**src/rtl/interval_sequencer_pkg.sv**
```systemverilog
// interval_sequencer_pkg: shared FSM state type and slot count for the interval sequencer.
package interval_sequencer_pkg;
  localparam int NUM_SLOTS = 4;
  typedef enum logic [1:0] {IDLE, LOAD, RUN, DONE} state_t;
endpackage

```
**src/rtl/flex_counter.sv**
```systemverilog
// flex_counter: up-counter with clear, enable and a registered flag when the count reaches rollover_val.
module flex_counter #(
  parameter int NUM_CNT_BITS = 4
) (
  input  logic                    clk,
  input  logic                    n_rst,
  input  logic                    clear,
  input  logic                    count_enable,
  input  logic [NUM_CNT_BITS-1:0] rollover_val,
  output logic [NUM_CNT_BITS-1:0] count_out,
  output logic                    rollover_flag
);
  logic [NUM_CNT_BITS-1:0] next_count;
  always_comb
    next_count = clear ? '0
               : !count_enable ? count_out
               : count_out == rollover_val ? NUM_CNT_BITS'(1)
               : count_out + NUM_CNT_BITS'(1);
  always_ff @(posedge clk)
    if (!n_rst) begin
      count_out     <= '0;
      rollover_flag <= 1'b0;
    end else begin
      count_out     <= next_count;
      rollover_flag <= !clear && next_count == rollover_val;
    end
endmodule

```
**src/rtl/interval_sequencer.sv**
```systemverilog
// interval_sequencer: times a programmed list of up to four intervals, pulsing a tick per interval and done at the end.
module interval_sequencer
  import interval_sequencer_pkg::*;
#(
  parameter int NUM_CNT_BITS = 4
) (
  input  logic                    clk,
  input  logic                    n_rst,
  input  logic                    start,
  input  logic                    abort,
  input  logic                    cfg_we,
  input  logic [1:0]              cfg_addr,
  input  logic [NUM_CNT_BITS-1:0] cfg_data,
  input  logic [1:0]              num_intervals,
  output logic                    busy,
  output logic [1:0]              slot_idx,
  output logic                    interval_tick,
  output logic                    done,
  output logic [NUM_CNT_BITS-1:0] count_out
);
  state_t state, next_state;
  logic [NUM_CNT_BITS-1:0] slots [NUM_SLOTS];
  logic [NUM_CNT_BITS-1:0] run_slots [NUM_SLOTS];
  logic [1:0] last_idx, next_idx;
  logic clear, count_enable, rollover_flag, go, last;
  logic [NUM_CNT_BITS-1:0] cur;
  assign go   = state == IDLE && start && !abort;
  assign last = slot_idx == last_idx;
  assign cur  = run_slots[slot_idx];
  assign busy = state != IDLE;
  // A run works from a snapshot so a same-cycle write cannot leak into it
  always_ff @(posedge clk)
    if (!n_rst) begin
      state     <= IDLE;
      slot_idx  <= '0;
      last_idx  <= '0;
      slots     <= '{default: '0};
      run_slots <= '{default: '0};
    end else begin
      state    <= next_state;
      slot_idx <= next_idx;
      if (go) begin
        last_idx  <= num_intervals;
        run_slots <= slots;
      end
      if (cfg_we && state == IDLE) slots[cfg_addr] <= cfg_data;
    end
  always_comb begin
    next_state    = state;
    next_idx      = slot_idx;
    clear         = 1'b0;
    count_enable  = 1'b0;
    interval_tick = 1'b0;
    done          = 1'b0;
    case (state)
      IDLE: if (go) begin
        next_state = LOAD;
        next_idx   = '0;
      end
      LOAD: begin
        clear      = 1'b1;
        next_state = abort ? IDLE : cur != '0 ? RUN : last ? DONE : LOAD;
        if (!abort && cur == '0 && !last) next_idx = slot_idx + 2'd1;
      end
      RUN:
        if (abort) begin
          next_state = IDLE;
          clear      = 1'b1;
        end else if (rollover_flag) begin
          interval_tick = 1'b1;
          next_state    = last ? DONE : LOAD;
          if (!last) next_idx = slot_idx + 2'd1;
        end else count_enable = 1'b1;
      DONE: begin
        next_state = IDLE;
        done       = !abort;
        clear      = abort;
      end
      default: next_state = IDLE;
    endcase
  end
  flex_counter #(.NUM_CNT_BITS(NUM_CNT_BITS)) counter (
    .clk          (clk),
    .n_rst        (n_rst),
    .clear        (clear),
    .count_enable (count_enable),
    .rollover_val (cur),
    .count_out    (count_out),
    .rollover_flag(rollover_flag)
  );
endmodule

```
**config.mk**
```make
export PLATFORM = asap7
export DESIGN_NAME = interval_sequencer
export DESIGN_NICKNAME = d
export VERILOG_FILES = /design/src/rtl/interval_sequencer_pkg.sv /design/src/rtl/flex_counter.sv /design/src/rtl/interval_sequencer.sv
export SDC_FILE = /design/constraint.sdc
export NUM_CORES = 1
export LEC_CHECK = 0
export BUFFER_PORTS_ARGS = -buffer_cell BUFx2_ASAP7_75t_R
export CAP_MARGIN = 40
export CORE_ASPECT_RATIO = 0.5
export CORE_UTILIZATION = 55
export CORNER = TC
export DETAILED_ROUTE_END_ITERATION = 7
export PLACE_DENSITY = 0.77
export SYNTH_ARGS = -nofsm -noshare
export SYNTH_HDL_FRONTEND = slang
export SYNTH_SLANG_ARGS = --single-unit
```
**constraint.sdc**
```tcl
# times in ps, capacitances in fF
create_clock -name clk -period 430 [get_ports clk]
set_input_delay 43 -clock clk [delete_from_list [all_inputs] [get_ports clk]]
set_output_delay 43 -clock clk [all_outputs]
set_load 1 [all_outputs]
```
* After elaboration in Yosys (flattened, before gate mapping)
Cells that the tools add are included. W data, S select, Z words.
Word-level totals: ROM bits 0, bits of input ports 13, bits in writable memories 0, flip-flop bits (word level) 43, word-level logic and storage cells 80, memories 0, bits in latches 0
Operators by class: div/mod/pow operators 0, mux-type cells 31, multiply operators 0, equal/unequal tests 12, add/subtract/negate cells 2, reduce and logical (&&, ||, !) cells 17, bitwise logic cells 2, order comparisons 3, shifts and indexed selects 0
Operators with widths (number):
- $mux W4 | 6
- $mux W2 | 11
- $bwmux W16 | 1
- $bmux W4 S2 | 1
- $demux W4 S2 | 1
- $eq A4 B4 Y1 | 2
- $mux W1 | 8
- $ne A2 B2 Y1 const B | 4
- $pmux W2 S4 | 1
- $logic_and A1 B1 Y1 | 7
- $ge A3 B3 Y1 const B | 2
- $not A2 Y3 | 2
- $pmux W2 S3 | 1
- $reduce_and A6 Y1 | 1
- $add A4 B1 Y4 const B | 1
- $eq A2 B2 Y1 const B | 2
- $logic_not A4 Y1 | 1
- $reduce_bool A4 Y1 | 1
- $logic_not A1 Y1 | 3
- $lt A3 B1 Y1 const B | 1
- $ne A3 B2 Y1 const B | 1
- $pmux W1 S3 | 1
- $reduce_bool A3 Y1 | 1
- $add A2 B1 Y2 const B | 1
- 6 further kinds | 6

* Logic depth before layout (Yosys ltp)
Gate-level depths: netlist (run 1).
depth in word-level cells 10, mapped depth 9, mapped depth without buffers 7

* Hierarchy
A second synthesis (run 1) with hierarchy kept.
Second synthesis, totals: cell total of the unflattened synthesis 275, area total of the unflattened synthesis 34.117 um^2
By module, submodules not included:
- interval_sequencer | instances 1, cells each 219, area an instance 27.469 um^2
- flex_counter | instances 1, cells each 56, area an instance 6.648 um^2

* Worst setup path before layout (run 1)
Ideal clock, no wire load.
kind register -> register, from reg slot_idx[1], to reg slot_idx[1], cell stages (with the launch flop) 8, buffers on the path 0, arrival time 294.1 ps, data required time 409.4 ps, period minus slack after synthesis 314.7 ps, setup time 20.6 ps, setup slack 115.3 ps, cell sequence DFFHQNx1 -> INVx2 -> OA211x2 -> OR2x2 -> OR4x1 -> OA21x2 -> OR4x1 -> AOI21x1
On the way: word-level cells in the longest chain between the ends 9
Ends and longest elaborated chain:
- start: declaration | RTL line interval_sequencer.sv:16 | output logic [1:0] slot_idx,
- start signal: assignment | RTL line interval_sequencer.sv:41 | slot_idx <= next_idx;
- $not A2 Y3 (implied by the code) | RTL line interval_sequencer.sv:29 | assign cur = run_slots[slot_idx];
- $bmux W4 S2 | RTL line interval_sequencer.sv:29
- $mux W4 (implied by the code) (2 in a row) | RTL line interval_sequencer.sv:29
- $logic_not A4 Y1 | RTL line interval_sequencer.sv:63 | if (!abort && cur == '0 && !last) next_idx = slot_idx + 2'd1;
- $logic_and A1 B1 Y1 (2 in a row) | RTL line interval_sequencer.sv:63
- $ne A2 B2 Y1 (no source line)
- $reduce_and A6 Y1 (no source line)
Several ways; a longest one is shown, not always the timed one. The select of a mux whose other input is x is not followed. A chain may end at the register's enable or synchronous reset.

* Worst setup path in the final report (run 1)
from reg slot_idx[0], to reg slot_idx[1]
Same word-level chain as after synthesis.

==> flow_summary.json, run 1 <==
{
  "synthFlopType": "DFFHQNx1",
  "die_width_um": 13.4,
  "r2r_cells": 7,
  "p_leak_nw": 33.0,
  "cts-root-buf": "BUFx4",
  "crit_cells": 7,
  "drive_above_1_share_pct": 39.5,
  "setup_tns_ps": 0,
  "cts_buffers": 5,
  "clk_pin_slew_ps": 25,
  "placed_area_um2": 36.8,
  "synth_nets": 289,
  "hold_viol": 0,
  "cp_cell_sequence": "INVx2 > AO211x2 > NAND2x2 > OR4x1 > OA21x2 > OR4x1 > AOI21x1",
  "holdBufCountCts": 0,
  "finalClockSkew_ps": 3.11,
  "cts_resized": 0,
  "grt_max_degree": 40,
  "netlist_instances": 276,
  "yosysWarnings": 1,
  "postSynth.asyncResetShare_pct": 0,
  "htree_levels": 2,
  "power_frac_seq_pct": 48.8,
  "p_int_mw": 0.199,
  "fin_nets": 299,
  "ios": 22,
  "grt_pass1_vias": 2146,
  "rows": 20,
  "setup_viol": 0,
  "critPathArrivalTime_ps": 403,
  "dr_total_vias": 2379,
  "seq_area_frac_synth_pct": 35.2,
  "cp.required_ps": 474,
  "max_slew_margin_pct": 58.0,
  "yosys_register_bits": 43,
  "cp_slowest_cell": "DFFHQNx1",
  "drc": 0,
  "avgViaCountPerCell": 7.30,
  "fmax_mhz": 2780,
  "start_util_pct": 58.2,
  "hold_class": "in2reg",
  "cap_violations": 0,
  "grt_pass1_wl_um": 936,
  "ir_worst_vdd_uv": 2660,
  "fillers": 305,
  "period_share_pct": 83.6,
  "critPathKind": "reg2reg",
  "rsz0062_at_grt": "no",
  "p_sw_share_pct": 29.9,
  "synth_most_common_cell": "OA211x2",
  "power_switching_mw": 0.0848,
  "synth_common_cells": "OA211x2, NAND2x1, DFFHQNx1",
  "crit_fanout": 17,
  "final_area_um2": 37.6,
  "first_pass_iters": 3,
  "hpwl_um": 411,
  "clock_latency_ps": 57,
  "clock-sinks": 43,
  "cpPeakStageDelay_ps": 106,
  "track_usage_pct": 6.88,
  "wl_per_cell_um": 1.73,
  "end_kind": "register",
  "cts_buffer_depth": 2,
  "holdPathStages": 2,
  "drtIter0Drc": 59,
  "wirelength_um": 564,
  "ys_top_cells_by_area": "DFFHQNx1, OA211x2, NAND2x1, AO211x2, BUFx2",
  "grt-ovfl-total": 0,
  "pwr-share-clk_pct": 25.5,
  "outcome": "finished, final reports clean",
  "synth_cell_types": 29,
  "critical-path-top-delay-family": "simple AND/OR/NAND/NOR gates",
  "path_buf_inv": 1,
  "cts_tree": "built",
  "port_buffers": 21,
  "die_h_um": 7.69,
  "area_growth_pct": 5.52,
  "die_area_um2": 103,
  "antennaDiodeCount": 0,
  "path_common_cell": "OR4x1",
  "fin_crit_ps": 360,
  "core_um2": 61.2,
  "ant_nets": 0,
  "syn_area_um2": 35.6,
  "p_comb_share_pct": 25.7,
  "yosysTopAreaCellShare_pct": 35.2,
  "p_per_area_mw_per_mm2": 7540,
  "tightest_slew_ps": 134,
  "synth.largest_area_cell": "DFFHQNx1",
  "place_congestion": 0.540,
  "syn_area_per_cell_um2": 0.129,
  "crit_path_start_kind": "register",
  "report.final.slew_viol_count": 0,
  "postCtsSetupBuffers": 0
}
worst reg2reg max path: cells and delay by family, from the launching register on:
family                 cells  stage delay [ps]
AO/OA/AOI/OAI              3               92
flip-flops                 1              106
buffers and inverters      1               42
AND/OR/NAND/NOR            3              107
cells in the final DEF, fill, tap and decap left out:
cell,instances
DFFHQNx1,43
BUFx4,5
NAND2x1,44
AND3x1,6
BUFx3,2
NAND2x2,1
AOI211x1,2
BUFx10,1
OA31x2,2
BUFx2,21
AOI21x1,3
AND2x2,12
NOR3x1,1
AND4x1,6
AO221x1,1
OAI21x1,4
NAND3x1,2
OA21x2,3
AND5x1,1
XNOR2x2,8
OR2x2,3
INVx5,1
INVx1,30
AO211x2,6
OR3x1,7
AO21x1,8
OR4x1,9
OA211x2,46
NOR2x1,5
INVx2,2
AO22x1,1
stage by stage:
step | util (%) | setup slack (ps) | power (mW) | hold WS, ps | cells
2_1_floorplan | - | 115 | 0.209 | 62.4 | 276
3_3_place_gp | 60.1 | 79.7 | 0.215 | 75.8 | 319
3_5_place_dp | 60.1 | 73.9 | 0.216 | 76.2 | 319
4_1_cts | 61.4 | 72.1 | 0.284 | 15.0 | 326
5_1_grt | 61.4 | 58.5 | 0.292 | 13.1 | 326
6_report | 61.4 | 70.5 | 0.283 | 15.2 | 326
cells by family (layout without fill, tap and decap cells):
family / count (synthesis) / count (layout) / synth area share [%]
AO/OA/AOI/OAI: 76 / 76 / 27.1
AND/OR/NAND/NOR: 97 / 97 / 25.3
XOR/XNOR: 8 / 8 / 3.60
buffers and inverters: 52 / 62 / 8.84
flip-flops: 43 / 43 / 35.2
path summary, 6_finish.rpt:
path | start | to | slack [ps]
max reg2reg | slot_idx[0] | slot_idx[1] | 70
min reg2reg | run_slots[3] | run_slots[3] | 76
max | slot_idx[0] | slot_idx[1] | 70
min | num_intervals[0] | last_idx[0] | 15
area by class of cell:
type,count,area (um^2),area share (%)
clock inverters,1,0.102,0.271
repair buffers,23,1.71,4.54
multi-input cells,181,19.9,53.0
clock buffers,6,0.714,1.90
flip-flops and latches,43,12.5,33.3
inverters,32,1.43,3.80
well taps,40,1.17,3.10
sequential cells by signal, indices dropped and copies added, names as in the netlist:
| name | count |
|---|---|
| run_slots | 16 |
| slots | 16 |
| last_idx | 2 |
| counter.count_out | 4 |
| counter.rollover_flag | 1 |
| slot_idx | 2 |
| state | 2 |
power groups by stage:
stage	registers, mW	clock network [mW]	logic [mW]
after floorplan	0.141	0	0.0684
after global placement	0.143	0	0.0713
after detailed placement	0.143	0	0.0723
after CTS	0.138	0.0727	0.0726
after global routing	0.139	0.0761	0.0763
final	0.138	0.0723	0.0728
layer usage:
layer	vias to the layer above	track usage [%]	wire, um	share of wire [%]
M1	978	-	-	-
M4	13	2.41	41	7.3
M3	105	12.5	251	45
M5	0	1.44	10	1.8
M2	1283	17.2	261	46
M6	0	0	0	0
M7	-	0	0	0
Power figures use the tool's default switching activity.
==> run 2, diff against run 1 <==
Settings changed: CORE_UTILIZATION 55 to 54, PLACE_DENSITY 0.77 to 0.79.
Clock period 430 ps to 292 ps, I/O delays scaled along.
==> run 2 against run 1 <==
Against the previous run: the flow now finishes with violations (negative setup slack); largest cell class unchanged; flip-flop and latch count is the same; critical endpoint is now counter.rollover_flag; power increased by 51%; largest power group unchanged; critical path depth increased by 1; clock power grew 41%; via count grew 5.8%; global-route usage up 0.44 points; first-iteration DRC count grew 46%.
==> flow_summary.json, run 2 (synthesis gave the netlist of run 1 again) <==
{
  "final_common_cell": "OA211x2",
  "grt_max_degree": 39,
  "first_pass_iters": 4,
  "core_um2": 61.8,
  "critPathKind": "reg2reg",
  "port_buffers": 21,
  "clk_pin_slew_ps": 28,
  "report.final.slew_viol_count": 0,
  "wl_m3_um": 288,
  "die_area_um2": 104,
  "cts_buffer_depth": 2,
  "cp.required_ps": 338,
  "p_per_area_mw_per_mm2": 10600,
  "drc": 0,
  "track_usage_pct": 7.33,
  "p_leak_nw": 39.0,
  "hpwl_um": 451,
  "rrSetupSlack_ps": -12,
  "critPathArrivalTime_ps": 350,
  "finalClockSkew_ps": 3.68,
  "setup_viol": 4,
  "final_area_um2": 40.6,
  "hold_viol": 0,
  "crit_path_start_kind": "register",
  "grt-ovfl-total": 0,
  "die_h_um": 7.74,
  "fmax_mhz": 3290,
  "ios": 22,
  "postCtsSetupBuffers": 0,
  "fin_crit_ps": 304,
  "fin_nets": 330,
  "clock_latency_ps": 58,
  "fin_ws_ps": -12.0,
  "period_share_pct": 104,
  "r2r_cells": 8,
  "wirelength_um": 604,
  "rsz0062_at_grt": "yes",
  "top_regs": "run_slots (16), slots (16), counter.count_out (4)",
  "outcome": "complete, but fails checks",
  "drive_above_1_share_pct": 45.6,
  "tightest_slew_ps": 79.0,
  "final_cell_mix": "OA211x2, NAND2x1, DFFHQNx1",
  "wl_per_cell_um": 1.69,
  "cts_tree": "built",
  "grt_pass1_vias": 2334,
  "cts-root-buf": "BUFx4",
  "drtIter0Drc": 86,
  "max_slew_margin_pct": 75.3,
  "rows": 20,
  "start_util_pct": 57.6,
  "holdPathStages": 2,
  "crit_fanout": 7,
  "area_growth_pct": 13.9,
  "violations": "negative setup slack",
  "end_kind": "register",
  "clock-sinks": 43,
  "placed_area_um2": 39.5,
  "cts_buffers": 5,
  "cap_violations": 0,
  "m4_wirelength_um": 50,
  "die_width_um": 13.5,
  "grt_pass1_wl_um": 994,
  "dr_total_vias": 2516,
  "ir_worst_vdd_uv": 4120,
  "p_total_mw": 0.428,
  "avgViaCountPerCell": 7.03,
  "ant_nets": 0,
  "place_congestion": 0.507,
  "drt-m2-wl_um": 255,
  "htree_levels": 2,
  "antennaDiodeCount": 0,
  "hold_class": "in2reg"
}
-- run 2: cell count changes in the layout (fill, tap and decap cells not counted), sizes merged --
| cell | before | now |
|---|---|---|
| BUF | 29 | 59 |
| INV | 33 | 35 |
-- run 2: timing repair --
action,in CTS,in global routing
endpoints found under the hold margin,0,2
cloned,0,1
resized for setup,0,3
setup endpoints to repair,3,6
hold buffers,0,2
pin swaps,2,15
-- run 2: layout make-up --
cell class / count / area, um^2
multi-input cells: 181 / 19.9
inverters: 32 / 1.44
well taps: 40 / 1.17
repair buffers: 54 / 4.68
flip-flops and latches: 43 / 12.5
clock buffers: 5 / 0.510
clock inverters: 3 / 0.292
fillers: 316 / 21.2
-- run 2: path summary, 6_finish.rpt --
kind | startpoint | to
max | slot_idx[0] | counter.rollover_flag
min | cfg_data[1] | slots[13]
max reg2reg | slot_idx[0] | counter.rollover_flag
min reg2reg | run_slots[3] | run_slots[3]
-- run 2: worst max-delay path, stage by stage, from the launching register on --
cell and delay, ps:
DFFHQNx1 61, BUFx3 31, AND2x2 23, AO211x2 31
AO21x1 30, AO211x2 30, OA31x2 25, XNOR2x2 28
AND4x1 30
-- run 2: through the flow --
step	cells	util [%]	setup TNS (ps)	setup slack [ps]	hold WS [ps]
floorplan	276	-	-47.9	-22.3	48.6
global placement	347	63.8	-10.9	-6.06	64.9
detailed placement	347	63.8	-24.2	-11.4	65.6
CTS	355	65.1	-18.9	-8.10	0.117
global route	358	65.6	-61.3	-17.2	2.64
finish	358	65.6	-26.8	-12.0	3.74
-- run 2: routing by layer --
layer  global-route usage (%)  vias to the layer above  share of wire (%)
M7                          0                        -                  0
M6                          0                        0                  0
M5                       1.68                        0                1.5
M4                       2.35                       12                8.3
M3                       14.2                      107                 48
M2                       17.5                     1356                 42
M1                          -                     1041                  -
-- run 2: power breakdown --
| group | internal (mW) | total [mW] | switching (mW) |
|---|---|---|---|
| Sequential | 0.192 | 0.201 | 0.00965 |
| Clock | 0.0373 | 0.102 | 0.0648 |
| Combinational | 0.0647 | 0.125 | 0.0601 |
==> run 3, diff against run 2 <==
--- a/config.mk
+++ b/config.mk
@@ -12,2 +12,3 @@
 export CORNER = TC
+export CTS_CLUSTER_SIZE = 24
 export DETAILED_ROUTE_END_ITERATION = 7
--- a/constraint.sdc
+++ b/constraint.sdc
@@ -4,2 +4,2 @@
 set_output_delay 29.2 -clock clk [all_outputs]
-set_load 1 [all_outputs]
+set_load 0.5 [all_outputs]
==> run 3 against run 2 <==
Against the previous run: the flow still finishes with violations (negative setup slack); via count up 0.64%; critical path depth unchanged; first-iteration DRC count down 57%; clock-buffer cell count up 1; largest power group unchanged; clock skew up 0.27 ps; setup slack worse by 3.4 ps; fmax down 1.1%; sequential share of layout area down 0.48 points; global-route usage up 0.24 points; register-to-register slack worse by 3 ps; cell area up 1.6%; core utilization up 1.0 points.
==> flow_summary.json, run 3 (synthesis gave the netlist of run 1 again) <==
{
  "port_buffers": 21,
  "cp_cell_sequence": "BUFx6f > NAND2x2 > OA211x2 > OR2x2 > OR4x1 > OA21x2 > OR4x1 > AOI21x1",
  "power_frac_seq_pct": 46.4,
  "p_leak_nw": 39.9,
  "tightest_slew_ps": 74.7,
  "critPathKind": "reg2reg",
  "final_cell_mix": "OA211x2, DFFHQNx1, NAND2x1",
  "p_int_mw": 0.300,
  "fmax_mhz": 3250,
  "p_comb_share_pct": 29.6,
  "final_common_cell": "OA211x2",
  "fin_nets": 333,
  "drc": 0,
  "p_per_area_mw_per_mm2": 10600,
  "clk_pin_slew_ps": 28,
  "grt-ovfl-total": 0,
  "report.final.slew_viol_count": 0,
  "path_common_cell": "OR4x1",
  "hold_viol": 0,
  "period_share_pct": 105,
  "cp_slowest_cell": "DFFHQNx1",
  "critical-path-top-delay-family": "simple AND/OR/NAND/NOR gates",
  "top_regs": "run_slots (16), slots (16), counter.count_out (4)",
  "start_util_pct": 57.6,
  "hold_class": "in2reg",
  "grt_pass1_wl_mm": 1.02,
  "die_width_um": 13.5,
  "ios": 22,
  "min_to": "slots[1]",
  "htree_levels": 2,
  "cp.required_ps": 337,
  "die_area_um2": 104,
  "track_usage_pct": 7.57,
  "wl_per_cell_um": 1.75,
  "r2r_cells": 8,
  "antennaDiodeCount": 0,
  "core_um2": 61.8,
  "cap_violations": 0,
  "min_from": "cfg_data[1]",
  "cts_tree": "built",
  "critPathLaunch": "slot_idx[0]",
  "die_h_um": 7.74,
  "hpwl_um": 466,
  "first_pass_iters": 4,
  "outcome": "complete, but fails checks",
  "reg2reg_to": "slot_idx[1]",
  "crit_path_start_kind": "register",
  "p_sw_share_pct": 31.0,
  "setup_viol": 5,
  "finalClockSkew_ps": 3.95,
  "avgViaCountPerCell": 7.01,
  "cpPeakStageDelay_ps": 65,
  "clock_latency_ps": 58,
  "power_switching_mw": 0.135,
  "fillers": 328,
  "violations": "negative setup slack",
  "fin_util_pct": 66.7,
  "cts_buffer_depth": 2,
  "ant_nets": 0,
  "grt_max_degree": 39,
  "wirelength_um": 632,
  "fin_crit_ps": 307,
  "fin_ws_ps": -15.4,
  "rrSetupSlack_ps": -15,
  "holdPathStages": 2,
  "rows": 20,
  "grt_pass1_vias": 2334,
  "cts-root-buf": "BUFx4",
  "p_total_mw": 0.436,
  "ir_worst_vdd_uv": 3810,
  "clock-sinks": 43,
  "rsz0062_at_grt": "yes",
  "path_buf_inv": 1,
  "max_slew_margin_pct": 76.6,
  "end_kind": "register",
  "rr_startpoint": "slot_idx[0]",
  "pwr-share-clk_pct": 24.0,
  "crit_fanout": 5,
  "drive_above_1_share_pct": 47.4,
  "place_congestion": 0.514,
  "area_growth_pct": 15.7,
  "cts_buffers": 5,
  "dr_total_vias": 2532,
  "critPathArrivalTime_ps": 352,
  "drtIter0Drc": 37
}
[run 3: cell types whose count changed in the layout (fill, tap and decap cells not counted), moves of 2 or more]
cell     delta
NAND2x2     +2
AND2x4      +2
BUFx6f      -2
AND2x2      -2
BUFx3       +4
NAND2x1     -2
[run 3: worst reg2reg max path, delay by kind of cell, from the launching register on]
family	cells	stage delay, ps
AOI/OAI and AO/OA	3	85
buffers and inverters	1	27
DFF	1	65
and+or+nand+nor	4	118
[run 3: layer usage]
layer	track usage [%]	up-vias	wire, um
M7	0	-	0
M6	0	0	0
M4	2.62	12	58
M2	17.1	1357	255
M3	15.3	117	306
M5	1.85	0	11
M1	-	1046	-
[run 3: stage by stage]
step	instances	setup slack, ps	instance area (um^2)	hold WS [ps]	setup TNS (ps)
detailed placement	348	-14.5	39.5	65.3	-37.6
CTS	359	-12.6	40.8	0.416	-35.8
global route	361	-21.9	41.2	1.44	-90.7
finish	361	-15.4	41.2	3.06	-44.4
floorplan	276	-20.5	35.6	48.6	-40.5
global placement	348	-7.78	39.5	64.9	-17.9
[run 3: worst max-delay path by stage]
stage / endpoint / slack (ps) / cells after the start
finish: slot_idx[1] / -15 / 8
global route: slot_idx[1] / -22 / 8
CTS: slot_idx[1] / -13 / 8
detailed placement: slot_idx[1] / -15 / 8
global placement: slot_idx[1] / -8 / 8
floorplan: slot_idx[1] / -21 / 9
[run 3: power by group through the flow]
stage	logic, mW	registers (mW)	clock network (mW)
2_1_floorplan	0.101	0.208	0
3_3_place_gp	0.121	0.209	0
3_5_place_dp	0.123	0.209	0
4_1_cts	0.127	0.202	0.104
5_1_grt	0.135	0.203	0.109
6_report	0.129	0.202	0.105
[run 3: final cells by class]
type	count	area [um^2]	area share, %
multi-input cells	181	20.4	49.6
repair buffers	57	4.81	11.7
flip-flops and latches	43	12.5	30.4
inverters	32	1.46	3.54
clock buffers	6	0.627	1.52
well taps	40	1.17	2.83
clock inverters	2	0.190	0.460
[run 3: timing repair]
action                                  4_1_cts  5_1_grt
hold buffers                                  0        2
hold endpoints to repair                      0        2
setup buffers                                 2        0
gates cloned                                  1        0
gates resized for setup                       4        4
pin swaps                                    21        7
endpoints found under the setup margin        5        8
